<file path="src/rtl/arp_pkg.sv">
// ARP protocol constants, receive FSM state encodings and byte-select helpers.
// Shared by the ARP receiver and the ARP transmitter.
package arp_pkg;

    // Ethernet / ARP field values
    localparam logic [15:0] ETH_TYPE_ARP  = 16'h0806;
    localparam logic [15:0] HW_TYPE       = 16'h0001;
    localparam logic [15:0] PROTOCOL_TYPE = 16'h0800;
    localparam logic [15:0] OPCODE_REQ    = 16'h0001;
    localparam logic [15:0] OPCODE_REPLY  = 16'h0002;
    localparam logic [7:0]  PREAMBLE_BYTE = 8'h55;
    localparam logic [7:0]  SFD_BYTE      = 8'hd5;
    localparam logic [47:0] BCAST_MAC     = 48'hff_ff_ff_ff_ff_ff;

    // Frame geometry, expressed as byte-counter values
    localparam logic [4:0] PREAMBLE_REPEAT = 5'd6;   // 0x55 bytes expected after the first one
    localparam logic [4:0] ETH_HEAD_LAST   = 5'd13;  // 14-byte Ethernet header
    localparam logic [4:0] ARP_DATA_LAST   = 5'd27;  // 28-byte ARP payload

    // Receive FSM states, one-hot
    typedef enum logic [4:0] {
        st_idle     = 5'b00001,
        st_preamble = 5'b00010,
        st_eth_head = 5'b00100,
        st_arp_data = 5'b01000,
        st_rx_end   = 5'b10000
    } arp_state_e;

    // Byte idx of a MAC address in wire order (0 = most significant byte)
    function automatic logic [7:0] mac_byte(input logic [47:0] mac, input logic [2:0] idx);
        case (idx)
            3'd0:    return mac[47:40];
            3'd1:    return mac[39:32];
            3'd2:    return mac[31:24];
            3'd3:    return mac[23:16];
            3'd4:    return mac[15:8];
            default: return mac[7:0];
        endcase
    endfunction

    // Byte idx of an IPv4 address in wire order (0 = most significant byte)
    function automatic logic [7:0] ip_byte(input logic [31:0] ip, input logic [1:0] idx);
        case (idx)
            2'd0:    return ip[31:24];
            2'd1:    return ip[23:16];
            2'd2:    return ip[15:8];
            default: return ip[7:0];
        endcase
    endfunction

endpackage

</file>
<file path="src/rtl/arp_rx_if.sv">
// GMII receive byte stream in, decoded ARP sender information out.
interface arp_rx_if;

    logic        gmii_rx_dv;
    logic [7:0]  gmii_rxd;
    logic        arp_rx_done;
    logic        arp_rx_type;
    logic [47:0] src_mac;
    logic [31:0] src_ip;

    // Source of the GMII stream / consumer of the decoded result
    modport master (
        output gmii_rx_dv, gmii_rxd,
        input  arp_rx_done, arp_rx_type, src_mac, src_ip
    );

    // The ARP receiver itself
    modport slave (
        input  gmii_rx_dv, gmii_rxd,
        output arp_rx_done, arp_rx_type, src_mac, src_ip
    );

endinterface

</file>
<file path="src/rtl/arp_rx.sv">
// ARP receiver: parses the GMII byte stream (preamble, Ethernet header, ARP
// payload), accepts request/reply packets addressed to BOARD_MAC and BOARD_IP,
// and publishes the sender MAC/IP and opcode with a one-cycle done pulse.
// Optional build macro ARP_RX_BCAST_EN: when defined, a destination MAC of
// ff:ff:ff:ff:ff:ff is accepted in addition to BOARD_MAC.
module arp_rx
    import arp_pkg::*;
#(
    parameter logic [47:0] BOARD_MAC = 48'h00_0a_35_01_fe_c0,
    parameter logic [31:0] BOARD_IP  = 32'hC0_A8_00_02
) (
    input  logic     clk,
    input  logic     rst_n,
    arp_rx_if.slave  rx
);

    arp_state_e  state;
    logic [4:0]  cnt;            // byte index within the current state
    logic [47:0] shadow_mac;     // sender MAC of the frame in flight
    logic [31:0] shadow_ip;      // sender IP of the frame in flight
    logic        shadow_type;    // 0 = request, 1 = reply
    logic        dst_board_ok;   // every destination byte so far matched BOARD_MAC
`ifdef ARP_RX_BCAST_EN
    logic        dst_bcast_ok;   // every destination byte so far was 0xff
`endif

    logic        board_byte_hit;
    logic        bcast_byte_hit;
    logic        ip_byte_hit;

    // Per-byte address comparisons against the current counter position
    always_comb begin
        // NOTE: every always_comb output gets a value on all paths so no latch is inferred.
        board_byte_hit = dst_board_ok && (rx.gmii_rxd == mac_byte(BOARD_MAC, cnt[2:0]));
`ifdef ARP_RX_BCAST_EN
        bcast_byte_hit = dst_bcast_ok && (rx.gmii_rxd == mac_byte(BCAST_MAC, cnt[2:0]));
`else
        bcast_byte_hit = 1'b0;
`endif
        ip_byte_hit    = (rx.gmii_rxd == ip_byte(BOARD_IP, cnt[1:0]));
    end

    // Receive FSM with byte counter, shadow capture and registered outputs
    // NOTE: sequential state uses non-blocking assignments only, so every register
    // sees the pre-edge value of every other register.
    always_ff @(posedge clk or negedge rst_n) begin
        if (!rst_n) begin
            // NOTE: the async reset clears everything, including the shadow
            // registers, so no stale sender data survives a mid-frame reset.
            state           <= st_idle;
            cnt             <= 5'd0;
            shadow_mac      <= 48'd0;
            shadow_ip       <= 32'd0;
            shadow_type     <= 1'b0;
            dst_board_ok    <= 1'b0;
`ifdef ARP_RX_BCAST_EN
            dst_bcast_ok    <= 1'b0;
`endif
            rx.arp_rx_done  <= 1'b0;
            rx.arp_rx_type  <= 1'b0;
            rx.src_mac      <= 48'd0;
            rx.src_ip       <= 32'd0;
        end else begin
            rx.arp_rx_done <= 1'b0;

            case (state)
                st_idle: begin
                    cnt <= 5'd0;
                    if (rx.gmii_rx_dv && rx.gmii_rxd == PREAMBLE_BYTE) begin
                        state <= st_preamble;
                    end
                end

                st_preamble: begin
                    if (!rx.gmii_rx_dv) begin
                        state <= st_idle;
                        cnt   <= 5'd0;
                    end else if (rx.gmii_rxd == PREAMBLE_BYTE && cnt < PREAMBLE_REPEAT) begin
                        cnt <= cnt + 5'd1;
                    end else if (rx.gmii_rxd == SFD_BYTE && cnt == PREAMBLE_REPEAT) begin
                        state        <= st_eth_head;
                        cnt          <= 5'd0;
                        dst_board_ok <= 1'b1;
`ifdef ARP_RX_BCAST_EN
                        dst_bcast_ok <= 1'b1;
`endif
                    end else begin
                        state <= st_rx_end;
                        cnt   <= 5'd0;
                    end
                end

                st_eth_head: begin
                    if (!rx.gmii_rx_dv) begin
                        state <= st_idle;
                        cnt   <= 5'd0;
                    end else if (cnt <= 5'd5) begin
                        // Destination MAC: must stay consistent with one accepted address
                        if (board_byte_hit || bcast_byte_hit) begin
                            dst_board_ok <= board_byte_hit;
`ifdef ARP_RX_BCAST_EN
                            dst_bcast_ok <= bcast_byte_hit;
`endif
                            cnt <= cnt + 5'd1;
                        end else begin
                            state <= st_rx_end;
                            cnt   <= 5'd0;
                        end
                    end else if (cnt == 5'd12) begin
                        if (rx.gmii_rxd == ETH_TYPE_ARP[15:8]) begin
                            cnt <= cnt + 5'd1;
                        end else begin
                            state <= st_rx_end;
                            cnt   <= 5'd0;
                        end
                    end else if (cnt == ETH_HEAD_LAST) begin
                        state <= (rx.gmii_rxd == ETH_TYPE_ARP[7:0]) ? st_arp_data : st_rx_end;
                        cnt   <= 5'd0;
                    end else begin
                        // Source MAC bytes are not needed
                        cnt <= cnt + 5'd1;
                    end
                end

                st_arp_data: begin
                    if (!rx.gmii_rx_dv) begin
                        state <= st_idle;
                        cnt   <= 5'd0;
                    end else if (cnt == 5'd7) begin
                        // Opcode low byte selects request or reply
                        if (rx.gmii_rxd == OPCODE_REQ[7:0]) begin
                            shadow_type <= 1'b0;
                            cnt         <= cnt + 5'd1;
                        end else if (rx.gmii_rxd == OPCODE_REPLY[7:0]) begin
                            shadow_type <= 1'b1;
                            cnt         <= cnt + 5'd1;
                        end else begin
                            state <= st_rx_end;
                            cnt   <= 5'd0;
                        end
                    end else if (cnt >= 5'd8 && cnt <= 5'd13) begin
                        shadow_mac <= {shadow_mac[39:0], rx.gmii_rxd};
                        cnt        <= cnt + 5'd1;
                    end else if (cnt >= 5'd14 && cnt <= 5'd17) begin
                        shadow_ip <= {shadow_ip[23:0], rx.gmii_rxd};
                        cnt       <= cnt + 5'd1;
                    end else if (cnt >= 5'd24) begin
                        // Target IP must be ours; the last byte commits the packet
                        if (!ip_byte_hit) begin
                            state <= st_rx_end;
                            cnt   <= 5'd0;
                        end else if (cnt == ARP_DATA_LAST) begin
                            rx.src_mac     <= shadow_mac;
                            rx.src_ip      <= shadow_ip;
                            rx.arp_rx_type <= shadow_type;
                            rx.arp_rx_done <= 1'b1;
                            state          <= st_rx_end;
                            cnt            <= 5'd0;
                        end else begin
                            cnt <= cnt + 5'd1;
                        end
                    end else begin
                        // Hardware/protocol type, lengths, opcode high byte, target MAC
                        cnt <= cnt + 5'd1;
                    end
                end

                st_rx_end: begin
                    // Swallow padding and FCS until the frame ends
                    cnt <= 5'd0;
                    if (!rx.gmii_rx_dv) begin
                        state <= st_idle;
                    end
                end

                default: begin
                    state <= st_idle;
                    cnt   <= 5'd0;
                end
            endcase
        end
    end

endmodule

</file>
<file path="src/flat_wrapper.sv">
// flat-port wrapper written by rule: the top's interface ports become plain ports
module arp_rx_flat import arp_pkg::*;
#(
    parameter logic [47:0] BOARD_MAC = 48'h00_0a_35_01_fe_c0,
    parameter logic [31:0] BOARD_IP  = 32'hC0_A8_00_02
)
  (clk, rst_n, rx_gmii_rx_dv, rx_gmii_rxd, rx_arp_rx_done, rx_arp_rx_type, rx_src_mac, rx_src_ip);
  arp_rx_if rx_i ();
  input  logic clk;
  input  logic rst_n;
  input wire logic [$bits(rx_i.gmii_rx_dv)-1:0] rx_gmii_rx_dv;
  input wire logic [$bits(rx_i.gmii_rxd)-1:0] rx_gmii_rxd;
  output wire logic [$bits(rx_i.arp_rx_done)-1:0] rx_arp_rx_done;
  output wire logic [$bits(rx_i.arp_rx_type)-1:0] rx_arp_rx_type;
  output wire logic [$bits(rx_i.src_mac)-1:0] rx_src_mac;
  output wire logic [$bits(rx_i.src_ip)-1:0] rx_src_ip;
  assign rx_i.gmii_rx_dv = rx_gmii_rx_dv;
  assign rx_i.gmii_rxd = rx_gmii_rxd;
  assign rx_arp_rx_done = rx_i.arp_rx_done;
  assign rx_arp_rx_type = rx_i.arp_rx_type;
  assign rx_src_mac = rx_i.src_mac;
  assign rx_src_ip = rx_i.src_ip;
  arp_rx #(.BOARD_MAC(BOARD_MAC), .BOARD_IP(BOARD_IP)) u_core (.clk(clk), .rst_n(rst_n), .rx(rx_i));
endmodule
</file>
<file path="config.mk">
export PLATFORM = asap7
export DESIGN_NAME = arp_rx_flat
export DESIGN_NICKNAME = d
export VERILOG_FILES = /design/src/rtl/arp_pkg.sv /design/src/rtl/arp_rx_if.sv /design/src/rtl/arp_rx.sv /design/src/flat_wrapper.sv
export SDC_FILE = /design/constraint.sdc
export NUM_CORES = 1
export LEC_CHECK = 0
export ABC_AREA = 1
export BUFFER_PORTS_ARGS = -buffer_cell BUFx2_ASAP7_75t_R
export CORE_MARGIN = 1.2
export CORE_UTILIZATION = 50
export CORNER = TC
export DETAILED_ROUTE_END_ITERATION = 8
export PLACE_DENSITY_LB_ADDON = 0.12
export SYNTH_ARGS = -nofsm -noshare
export SYNTH_HDL_FRONTEND = slang
export SYNTH_SLANG_ARGS = --single-unit
</file>
<file path="constraint.sdc">
# times in ps, capacitances in fF
create_clock -name clk -period 415 [get_ports clk]
set_input_delay 62.25 -clock clk [delete_from_list [all_inputs] [get_ports clk]]
set_output_delay 62.25 -clock clk [all_outputs]
set_load 0.5 [all_outputs]
</file>
After elaboration in Yosys (flattened, before gate mapping):

Index checks and enable logic that the tools add are counted.

* flip-flop bits (word level): 174
* bits in latches: 0
* RAM bits: 0
* memory bits (read-only): 0
* input port bits: 11
* output and inout port bits: 82
* memories: 0

* add/subtract/negate cells: 1
* multipliers: 0
* divide/modulo/power cells: 0
* order comparisons: 7
* equality and inequality tests: 42
* shifts and indexed selects: 0
* mux-type cells: 59
* bitwise operators: 3
* reduce and logical (&&, ||, !) cells: 16

Operator list (number)
* two-way mux 5 bit: 38
* one-hot mux 8 bit (5 select lines): 1
* one-hot mux 5 bit (5 select lines): 1
* one-hot mux 8 bit (3 select lines): 1
* equality test 8 bit: 2
* two-way mux 1 bit: 16
* equality test 5 x 3 -> 1 bit (second input constant): 3
* equality test 5 x 4 -> 1 bit (second input constant): 3
* one-hot mux 5 bit (3 select lines): 1
* inequality test 4 bit (second input constant): 3
* AND reduction 12 bit: 1
* equality test 5 bit (second input constant): 2
* >= comparator 5 x 4 -> 1 bit (second input constant): 2
* equality test 8 x 1 -> 1 bit (second input constant): 1
* equality test 8 x 2 -> 1 bit (second input constant): 1
* equality test 8 x 3 -> 1 bit (second input constant): 1
* equality test 8 x 4 -> 1 bit (second input constant): 1
* equality test 8 x 7 -> 1 bit (second input constant): 1
* equality test 8 bit (second input constant): 1
* inequality test 2 x 1 -> 1 bit (second input constant): 4
* inequality test 2 bit (second input constant): 4
* inequality test 4 x 3 -> 1 bit (second input constant): 2
* AND reduction 4 bit: 2
* AND reduction 8 bit: 1
* 26 further kinds: 35

Longest topological paths before layout:

Gate-level depths: netlist (run 1).

* word-level depth: 10
* gate-level depth with buffers: 12

Worst setup path after synthesis (run 1):

Ideal clock, no wire load.

* kind: reg-to-reg
* from: register u_core.cnt[1]
* to: register, netlist name u_core.rx.src_mac[11]
* arrival time: 294.1 ps
* setup slack: 102.2 ps
* stages on the path, launching flop included: 12
* buffers on the path: 2
* clock period less this slack: 312.8 ps
* path through: DFFASRHQNx1 -> INVx2 -> NOR2x1 -> NOR2x1 -> NOR2x1 -> NOR2x1 -> NAND2x1 -> OR4x1 -> BUFx6f -> BUFx3 -> NOR2x1 -> AO21x2

* longest elaborated chain between the ends: 4
* elaborated cells on any way between the ends: 18
* classes of those cells: order compare (5); eq/ne (5); mux (1); bitwise (3); reduce/logical (4)

RTL lines
* start: declaration: line arp_rx.sv:18 `logic [4:0] cnt;`
* start signal: assignment: line arp_rx.sv:79 `cnt <= cnt + 5'd1;`
* start signal: assignment: line arp_rx.sv:104 `cnt <= cnt + 5'd1;`
* start signal: assignment: line arp_rx.sv:111 `cnt <= cnt + 5'd1;`
* equality test 2 bit (tied with other cells): line arp_pkg.sv:43 `case (idx)`
* one-hot mux 8 bit (3 select lines) (tied with other cells): line arp_pkg.sv:43
* equality test 8 bit / inverter 1 bit (equally long branches)
* AND reduction 8 bit (no source line) *

Every way passes the cells marked *; elsewhere a longest branch is shown, timed or not.
A chain may end at the register's enable or synchronous reset.

Worst setup path in the final report (run 1):

* from: register u_core.cnt[0]
* to: register, netlist name u_core.rx.src_mac[15]

* longest elaborated chain between the ends: 4
* elaborated cells on any way between the ends: 18
* classes of those cells: order compare (5); eq/ne (5); mux (1); bitwise (3); reduce/logical (4)

RTL lines (line)
* equality test 2 bit (tied with other cells): arp_pkg.sv:43
* one-hot mux 8 bit (3 select lines) (tied with other cells): arp_pkg.sv:43
* equality test 8 bit / inverter 1 bit (equally long branches)
* AND reduction 8 bit (no source line) *

Marks and branches as above.

==> impl_results.md, run 1 <==
- Outcome: finished, violations left
- Failing checks: hold timing, slew limit, setup timing
- Drt pass-1 iters: 4
- Post-route setup slack: -49.5 ps
- Die X: 18.1 microns
- Routed vias: 7,709
- DRT iter0 DRCs: approximately 190
- Gate power share: 8.5%
- Syn Area/Cell: 0.145 sq um
- CP Max Fanout: 162
- Final setup viols: 33
- Synth top area share: 53.6%
- Ys async rst share: 100%
- Wire length of the first global-routing pass: 3520 microns
- Largest cells by area after synthesis: DFFASRHQNx1, NOR2x1, AO21x1
- Worst hold slack: -0.876 ps
- Hold WC Path Type: input port to async pin
- Crit path max-delay family: simple AND/OR/NAND/NOR gates
- Yosys warns: 1
- Fin crit share: 112%
- Vias/cell: 6.26
- Die height: 18.1 microns
- Routed wl M4: ~170 microns
- WL/cell: 1.76 microns
- Die area: ~330 sq um
- Critical path endpoint category: flip-flop
- DR WL M3: approximately 1100 microns
- # IOs: 93
- Share of cells above drive strength 1: 19.2%
- Slew margin rel.: -11.6%
- Slowest-stage cell, CP: DFFASRHQNx1
- Core area: 240 sq um
- Fmax: 2150 MHz
- Critical Path RT: between 400 and 500 ps
- Final ANT Viol Nets: 0
- Distinct cell type count after synthesis: 35
- Largest net degree at the start of global routing: approximately 160
- Critical Path AT: 541 ps
- DP Worst Slack: 52.3 ps
- Clock Tree Root: BUFx4
- Maxcap violations: 0
- Starting Density: 51.2%
- TNS Setup: -1129 ps
- Worst-skew pair later-pin latency: 87 ps
- Psw: 262 uW
- Maximum vdd drop: 2.35 mV
- Net Sw Frac: around a third
- Hold Fails Final Rpt: 1
- CTS Buf Count: 17
- Slowest stage delay, CP: 89 ps
- Worst path cell trace: NAND2x1, XOR2x2, NOR2x1, NAND2x1, OR4x1, BUFx24, AO21x2
- Most used DFF post-synth: DFFASRHQNx1
- Tightest Pin Transition: between 300 and 400 ps
- Crit path buffers/inverters: 1
- Clk sinks: 174
- Drc violations: 0
- Yosys top cell by area: DFFASRHQNx1
- Slew Viols, Final: 38
- CTS tree: built
- M2 WL: 877 microns
- Commonest non-fill, non-tap cells in the layout: DFFASRHQNx1, TIEHIx1, INVx1, NOR2x1, AO21x1
- Vias in the first global route: 7,089
- GP Congestion: 0.554
- Post-detail-place hpwl: roughly 1500 microns
- Setup Skew: 7.06 ps
- Gate count of the mapped netlist: 849
- Clock buffer depth: 2
- Grt total ovfl: 0
- Seq cells post-synth: 174
- Pwr dens: around 5500 nW/um^2
- Final critical-path required period: 464 ps
- Nets: approximately 1,100
- Clock H-tree levels: 4
- WL final: between 2000 and 2500 microns
- CP Launch Type: flip-flop
- Port Buffers: 92
- Sequential share of power: 39.9%
- Design area: around 140 sq um
- Reg clk slew, reported paths: 19 ps
- Post-synthesis cell area: around 120 sq um
- Clock share of power: between 50% and 60%
- Cell-internal power: 533 uW
- Cell Area, Placed: 137 sq um
- Area delta synth->final: 16.5%
- # diodes: 0
- Setup CP Type: flip-flop to flip-flop
- Sequential area share after synthesis: 53.6%
- Std-Cell Rows: 57
- Most used cell, CP: NAND2x1
- Pleak: between 0.1 and 0.15 uW
- GR Util All Layers: 8.26%
[cells in the mapped netlist, types with 2 or more instances]
cell type    instances
AND2x2               5
BUFx2                7
OR3x1                5
BUFx12f              8
OA21x2              41
OAI21x1             19
AO21x1             118
AND4x1               2
NOR3x1               2
NAND2x1             77
NOR2x1             144
AOI21x1             12
NAND3x1              5
XOR2x2               2
AO21x2              10
BUFx6f               7
AOI221x1             2
INVx1              150
OR4x1                6
DFFASRHQNx1        174
BUFx3               20
AND3x1              14
INVx2                5
OR2x2                3
[metal layers]
metal  global-route usage [%]  share of wire [%]
M2                       20.4                 40
M3                       16.3                 49
M4                       2.23                7.9
M5                       1.82                2.3
M6                          0                  0
M7                          0                  0
[timing repair]
item | CTS | global route
endpoints found under the hold margin | 31 | 0
setup endpoints to repair | 0 | 55
hold buffers | 1 | 0
setup buffers | 0 | 1
gates resized for setup | 0 | 5
[final cells by class]
cell class                 count  area [sq um]
timing repair buffer         106          8.54
clock buffer                  19          3.62
multi-input combinational    475          45.0
inverter                     156          6.93
tie                          174          7.61
sequential                   174          66.0
clock inverter                13          2.48
tap                          114          3.32
fill                        1318          96.8
[power by group through the flow]
stage	registers [uW]	logic [uW]	clock network, uW
final	318	67.5	410
after detailed placement	326	67.5	0
after global placement	326	67.0	0
after global routing	317	72.7	430
after CTS	318	67.5	416
after floorplan	326	50.7	0
[through the flow]
step | total power [uW] | util (%) | instances
after floorplan | 377 | - | 1022
after detailed placement | 394 | 57.0 | 1197
after CTS | 801 | 59.5 | 1230
after global placement | 394 | 57.0 | 1197
after global routing | 820 | 59.7 | 1231
final | 796 | 59.7 | 1231
[logic make-up after synthesis]
family          after synthesis  synth area share (%)
xor+xnor                      4                 0.533
simple gates                267                  19.7
buf+inv                     199                  10.1
compound gates              204                  16.1
flops                       174                  53.6
other cells                   1                0.0355
[sequential cells by signal, indices dropped and copies added, names as in the netlist]
signal,flops
u_core.cnt,5
u_core.dst_board_ok,1
u_core.rx.arp_rx_done,1
u_core.rx.arp_rx_type,1
u_core.rx.src_ip,32
u_core.rx.src_mac,48
u_core.shadow_ip,32
u_core.shadow_mac,48
u_core.shadow_type,1
u_core.state,5
[final timing paths]
check	start	to	slack, ps	cells after the start
hold reg to reg	u_core.dst_board_ok	u_core.dst_board_ok	59	1
max in group asynchronous	rst_n	u_core.shadow_mac[33]	285	3
min in group clk	rx_gmii_rxd[5]	u_core.shadow_ip[5]	10	2
setup / recovery	u_core.cnt[0]	u_core.rx.src_mac[15]	-49	7
hold / removal	rst_n	u_core.rx.src_mac[40]	-0.9	2
setup reg to reg	u_core.cnt[0]	u_core.rx.src_mac[15]	-49	7
No activity file was read; power rests on OpenSTA's default activity.
==> inputs of run 2 (changes only) <==
- ABC_AREA: 1 -> not set
==> run 2 against run 1 <==
Compared with the run above:
- hold slack improved by 8.3 ps
- flip-flop and latch count stayed put
- register-to-register slack better by 74 ps
- clock-buffer cell count up 1
- the flow now finishes without violations
- worst setup slack improved by 74 ps
- critical path depth rose by 1
- wire length shrank 4.4%
- critical path type unchanged
- via count is 3.9% lower
- cell count is 7.1% lower
==> impl_results.md, run 2 <==
- Ys async rst share: 100% (unchanged)
- Clk sinks: 174 (unchanged)
- Post-detail-place hpwl: 1470 microns (-3.9%)
- Total Power: 822 uW (+3.3%)
- Post-synthesis cell area: 118 sq um (-4.2%)
- Fin crit share: 94.1% (-18 points)
- Port Buffers: 92 (unchanged)
- Pwr dens: 5910 nW/um^2 (+6.5%)
- WL/cell: 1.82 microns (+3.0%)
- GP Congestion: 0.524 (-5.5%)
- Wire length of the first global-routing pass: 3410 microns (-3.2%)
- Pleak: 0.112 uW (-0.68%)
- Core area: 231 sq um (-3.8%)
- Outcome: finished, final reports clean
- Area delta synth->final: 17.9%
- Std-Cell Rows: 56 (-1.8%)
- Slew Viols, Final: 0 (-100%)
- WL final: 2080 microns (-4.4%)
- Vias/cell: 6.48 (+3.5%)
- Post-synth top cells: DFFASRHQNx1, INVx1, NAND2x1, OA21x2
- Distinct cell type count after synthesis: 28 (-20%)
- Clock buffer depth: 2 (unchanged)
- Gate count of the mapped netlist: 760 (-10%)
- Critical Path RT: 482 ps (-10 ps)
- Nets: 1,029 (-7.7%)
- Seq cells post-synth: 174 (unchanged)
- Tightest Pin Transition: 157 ps (-200 ps)
- CTS Buf Count: 17 (unchanged)
- DRT iter0 DRCs: 235 (+24%)
- Most used DFF post-synth: DFFASRHQNx1
- Clock Tree Root: BUFx4
- Setup CP Type: flip-flop to flip-flop
- Die X: 17.8 microns (-1.8%)
- Drt pass-1 iters: 4 (unchanged)
- CTS tree: built
- Final ANT Viol Nets: 0 (unchanged)
- Fin util: 60.2% (+0.47 points)
- RSZ-0062 raised after global routing: false
- Hold Fails Final Rpt: 0 (-1)
- Reg-to-reg setup timing slack: 24 ps (+74 ps)
- Setup Skew: 7.18 ps (+0.117 ps)
- Grt total ovfl: 0 (unchanged)
- Maximum vdd drop: 2.62 mV (+12%)
- GR Util All Layers: 8.14% (-0.12 points)
- Worst-skew pair later-pin latency: 86 ps (about the same)
- Share of cells above drive strength 1: 30.7% (+11 points)
- Vias in the first global route: 6,644 (-6.3%)
- Hold WC Path Type: input port to flip-flop
- Largest cells by area after synthesis: DFFASRHQNx1, OA21x2, AOI21x1
- Reg clk slew, reported paths: 19 ps (about the same)
- Critical Path AT: 457 ps (-83 ps)
- Clock H-tree levels: 4 (unchanged)
- Syn Area/Cell: 0.155 sq um (+7.1%)
- # diodes: 0 (unchanged)
- CP Launch Type: flip-flop
- Final critical-path required period: 391 ps (-73.8 ps)
- Routed vias: 7,411 (-3.9%)
- TNS Setup: 0 ps (+1129 ps)
- Yosys top cell by area: DFFASRHQNx1
- Drc violations: 0 (unchanged)
- Fmax: 2560 MHz (+19%)
- Final setup viols: 0 (-100%)
- Most frequent cell after synthesis: DFFASRHQNx1
- Starting Density: 51.1% (-0.19 points)
- Synth top area share: 55.9% (+2.3 points)
- Slew margin rel.: 50.9% (+63 points)
- Maxcap violations: 0 (unchanged)
- Sequential area share after synthesis: 55.9% (+2.3 points)
- Die height: 17.8 microns (-1.8%)
- Largest net degree at the start of global routing: 67 (-59%)
- Critical path endpoint category: flip-flop
- Die area: 315 sq um (-3.6%)
- Yosys warns: 1 (unchanged)
- Top flop regs: u_core.rx.src_mac x48, u_core.shadow_mac x48
- CP Max Fanout: 66 (-59%)
- Commonest non-fill, non-tap cells in the layout: DFFASRHQNx1, TIEHIx1, INVx1, BUFx2, NAND2x1
- # IOs: 93 (unchanged)
[run 2: cell types whose count changed after synthesis, moves of 11 or more]
cell,delta
NAND2x1,+12
AOI21x1,+55
OAI21x1,-13
INVx1,-44
AND2x2,+62
BUFx3,-11
OA21x2,+47
BUFx2,+17
NOR2x1,-120
AO21x1,-93
[run 2: path summary, 6_finish.rpt]
check                                     from                    end  depth (start not counted)
setup / recovery                 u_core.cnt[1]  u_core.rx.src_mac[14]                          8
hold / removal                  rx_gmii_rxd[4]   u_core.shadow_mac[4]                          2
setup reg to reg                 u_core.cnt[1]  u_core.rx.src_mac[14]                          8
hold reg to reg            u_core.dst_board_ok    u_core.dst_board_ok                          1
max in group asynchronous                rst_n  u_core.shadow_mac[27]                          4
min in group asynchronous                rst_n  u_core.rx.src_mac[33]                          3
[run 2: area by class of cell]
class                      instances  area (sq um)
clock buffer                      20          3.72
clock inverter                    12          1.87
fill                            1293          92.0
inverter                         106          4.64
multi-input combinational        437          43.5
sequential                       174          66.0
tap                              112          3.27
tie                              174          7.61
timing repair buffer             108          8.53
[run 2: through the flow]
step           worst slack, ps  cell area (sq um)  hold slack [ps]  instances
2_1_floorplan             93.9                126             35.6        933
3_3_place_gp              50.9                133             58.6       1109
3_5_place_dp              48.0                133             58.9       1109
4_1_cts                   45.7                139            0.273       1142
5_1_grt                   18.4                139             3.31       1143
6_report                  24.3                139             7.38       1143
[run 2: logic make-up (layout without fill, tap and decap cells)]
| logic type | after synthesis | count (layout) | share of synthesized area (%) |
|---|---|---|---|
| XOR/XNOR | 6 | 6 | 0.816 |
| AND/OR/NAND/NOR | 232 | 232 | 17.8 |
| other | 1 | 174 | 0.0371 |
| buffers and inverters | 148 | 246 | 7.19 |
| AO/OA/AOI/OAI | 199 | 199 | 18.2 |
| flip-flops | 174 | 174 | 55.9 |
[run 2: report_power, final]
part | internal, uW | switching, uW | leakage (uW)
Sequential | 355 | 5.21 | 0.0301
Clock | 201 | 201 | 0.00701
Combinational | 21.0 | 39.1 | 0.0751
Total | 576 | 245 | 0.112
[run 2: per-layer routing]
metal	up-vias	wire length [microns]	GRT usage, %	share of wire (%)
M3	385	1000	15.4	48
M6	0	0	0	0
M7	-	0	0	0
M4	60	163	2.37	7.9
M1	2781	-	-	-
M2	4185	866	20.7	42
M5	0	41	1.78	2.0
[run 2: timing repair]
| action | in CTS | in global routing |
|---|---|---|
| hold endpoints to repair | 44 | 4 |
| gates resized for setup | 0 | 0 |
| setup buffers | 0 | 0 |
| endpoints found under the setup margin | 0 | 0 |
| hold buffers | 1 | 1 |
[run 2: worst max-delay path, cell delays in order (launching register included)]
cell	delay, ps
DFFASRHQNx1	98
INVx1	41
NOR2x1	23
OAI21x1	11
AO21x1	33
NOR3x2	27
BUFx6f	36
NAND2x1	33
OA21x2	27
==> inputs of run 3 (changes only) <==
==> constraint.sdc (replaced) <==
# times in ps, capacitances in fF
create_clock -name clk -period 415 [get_ports clk]
set_input_delay 83 -clock clk [delete_from_list [all_inputs] [get_ports clk]]
set_output_delay 83 -clock clk [all_outputs]
set_load 0.5 [all_outputs]
==> run 3 against run 2 <==
Compared with the run above:
- via count rose by 0.43%
- sequential power is essentially flat
- combinational power about the same
- clock-buffer cell count grew 2
- wire length rose by 0.77%
- die area stayed put
==> impl_results.md, run 3 (synthesis gave the netlist of run 2 again) <==
- Outcome: finished, final reports clean
- CP Launch Type: flip-flop
- Std-Cell Rows: 56 (unchanged)
- Clk sinks: 174 (unchanged)
- CTS Buf Count: 17 (unchanged)
- # IOs: 93 (unchanged)
- Clock H-tree levels: 4 (unchanged)
- Die area: 315 sq um (unchanged)
- Vias/cell: 6.52 (+0.61%)
- GR Util All Layers: 8.19% (+0.043 points)
- Top flop regs: u_core.rx.src_mac x48, u_core.shadow_mac x48
- Area of the multi-input gates: 43.5 sq um (unchanged)
- DR WL M3: 1020 microns (+1.3%)
- Setup CP Type: flip-flop to flip-flop
- # diodes: 0 (unchanged)
- Post-cts resize count: 0 (unchanged)
- Fill count: 1,291 (-0.15%)
- TNS Setup: 0 ps (unchanged)
- WL final: 2090 microns (+0.77%)
- DRT iter0 DRCs: 178 (-24%)
- GP Congestion: 0.528 (+0.92%)
- DP Worst Slack: 43.2 ps (-4.77 ps)
- Routed vias: 7,443 (+0.43%)
- Slew margin rel.: 53.5% (+2.7 points)
- Clock Tree Root: BUFx4
- Nets: 1,028 (-0.097%)
- Vias in the first global route: 6,742 (+1.5%)
- Maxcap violations: 0 (unchanged)
- Setup Skew: 6.68 ps (-0.495 ps)
- Critical path endpoint category: flip-flop
- M2 WL: 874 microns (+0.92%)
- Critical Path RT: 480 ps (about the same)
- Reg area: 66.0 sq um (unchanged)
- Tightest Pin Transition: 149 ps (-8.53 ps)
- Reg clk slew, reported paths: 18 ps (about the same)
- Final critical-path required period: 390 ps (-0.894 ps)
- Hold WC Path Type: input port to async pin
- Reg-to-reg setup timing slack: 25 ps (about the same)
- Final ANT Viol Nets: 0 (unchanged)
- WL/cell: 1.83 microns (+0.95%)
- Drc violations: 0 (unchanged)
- Fin util: 60.1% (about the same)
- Share of cells above drive strength 1: 30.6% (-0.13 points)
- Post-detail-place hpwl: 1470 microns (unchanged)
- Slew Viols, Final: 0 (unchanged)
- Pleak: 0.113 uW (+0.45%)
- Routed wl M4: 155 microns (-4.9%)
- Hold_buf cts: 0 (-1)
- Starting Density: 51.1% (unchanged)
- Area delta synth->final: 17.8% (about the same)
- Pwr dens: 5960 nW/um^2 (+0.89%)
- Final setup viols: 0 (unchanged)
- Die X: 17.8 microns (unchanged)
- Critical Path AT: 455 ps (-2 ps)
- RSZ-0062 raised after global routing: false
- Grt total ovfl: 0 (unchanged)
- Die height: 17.8 microns (unchanged)
- Post-CTS Setup Inserts: 0 (unchanged)
- Commonest non-fill, non-tap cells in the layout: DFFASRHQNx1, TIEHIx1, INVx1, BUFx2, NAND2x1
- Hold Fails Final Rpt: 0 (unchanged)
- Worst-skew pair later-pin latency: 87 ps (+2 ps)
- Largest net degree at the start of global routing: 78 (+16%)
- Fin crit share: 93.9% (-0.22 points)
- Post-route setup slack: 25.2 ps (+0.894 ps)
- Fmax: 2570 MHz (+0.23%)
- Wire length of the first global-routing pass: 3420 microns (+0.18%)
- Drt pass-1 iters: 4 (unchanged)
- CP Max Fanout: 70 (+6.1%)
- Port Buffers: 92 (unchanged)
- Maximum vdd drop: 2.19 mV (-16%)
- Clock buffer depth: 2 (unchanged)
- CTS tree: built
- Core area: 231 sq um (unchanged)
==> run 3: cell types whose count changed in the layout (fill, tap and decap cells not counted) <==
cell and change:
BUFx6f -4, BUFx3 +1, INVx3 +1, INVx5 -3
BUFx2 -1, BUFx10 +5, INVx4 -2, INVx8 -1
CKINVDCx6p67 -1, INVx6 +3
==> run 3: stage by stage <==
step           cell area (sq um)  instances  power (uW)  hold slack (ps)
6_report                     139       1141         829             14.6
5_1_grt                      139       1141         853             11.8
4_1_cts                      139       1140         833             1.87
3_5_place_dp                 133       1109         429             58.4
3_3_place_gp                 133       1109         429             58.3
2_1_floorplan                126        933         409             54.7
==> run 3: area by class of cell <==
type | count | area share (%)
Clock buffer | 22 | 2.97
Clock inverter | 9 | 0.944
Inverter | 106 | 3.34
Multi-Input combinational cell | 437 | 31.3
Sequential cell | 174 | 47.5
Tap cell | 112 | 2.35
Tie cell | 174 | 5.48
Timing Repair Buffer | 107 | 6.17
==> run 3: per-layer routing <==
layer / global-route usage, % / up-vias / part of all wire, %
M1: - / 2778 / -
M2: 20.6 / 4250 / 42
M3: 15.5 / 357 / 49
M4: 2.63 / 58 / 7.4
M5: 1.75 / 0 / 2.1
M6: 0 / 0 / 0
M7: 0 / - / 0
==> run 3: critical path: stages, from the launching register on <==
cell         delay (ps)
DFFASRHQNx1          94
BUFx3                38
OA21x2               24
AO221x1              20
AO21x1               29
NOR3x2               27
BUFx10               37
NAND2x1              31
OA21x2               26
==> run 3: where the power goes <==
| part | switching, uW | internal [uW] | leakage (uW) | total, uW |
|---|---|---|---|---|
| logic | 39.3 | 20.9 | 0.0755 | 60.3 |
| registers | 4.98 | 355 | 0.0301 | 360 |
| clock network | 192 | 216 | 0.00719 | 408 |
==> run 3: final timing paths <==
| check | start | cells after the start | endpoint |
|---|---|---|---|
| setup / recovery | u_core.cnt[1] | 8 | u_core.rx.src_mac[27] |
| hold / removal | rst_n | 2 | u_core.rx.src_mac[33] |
| setup reg to reg | u_core.cnt[1] | 8 | u_core.rx.src_mac[27] |
| hold reg to reg | u_core.dst_board_ok | 1 | u_core.dst_board_ok |
| max in group asynchronous | rst_n | 3 | u_core.cnt[2] |
| min in group clk | rx_gmii_rxd[4] | 2 | u_core.shadow_mac[4] |
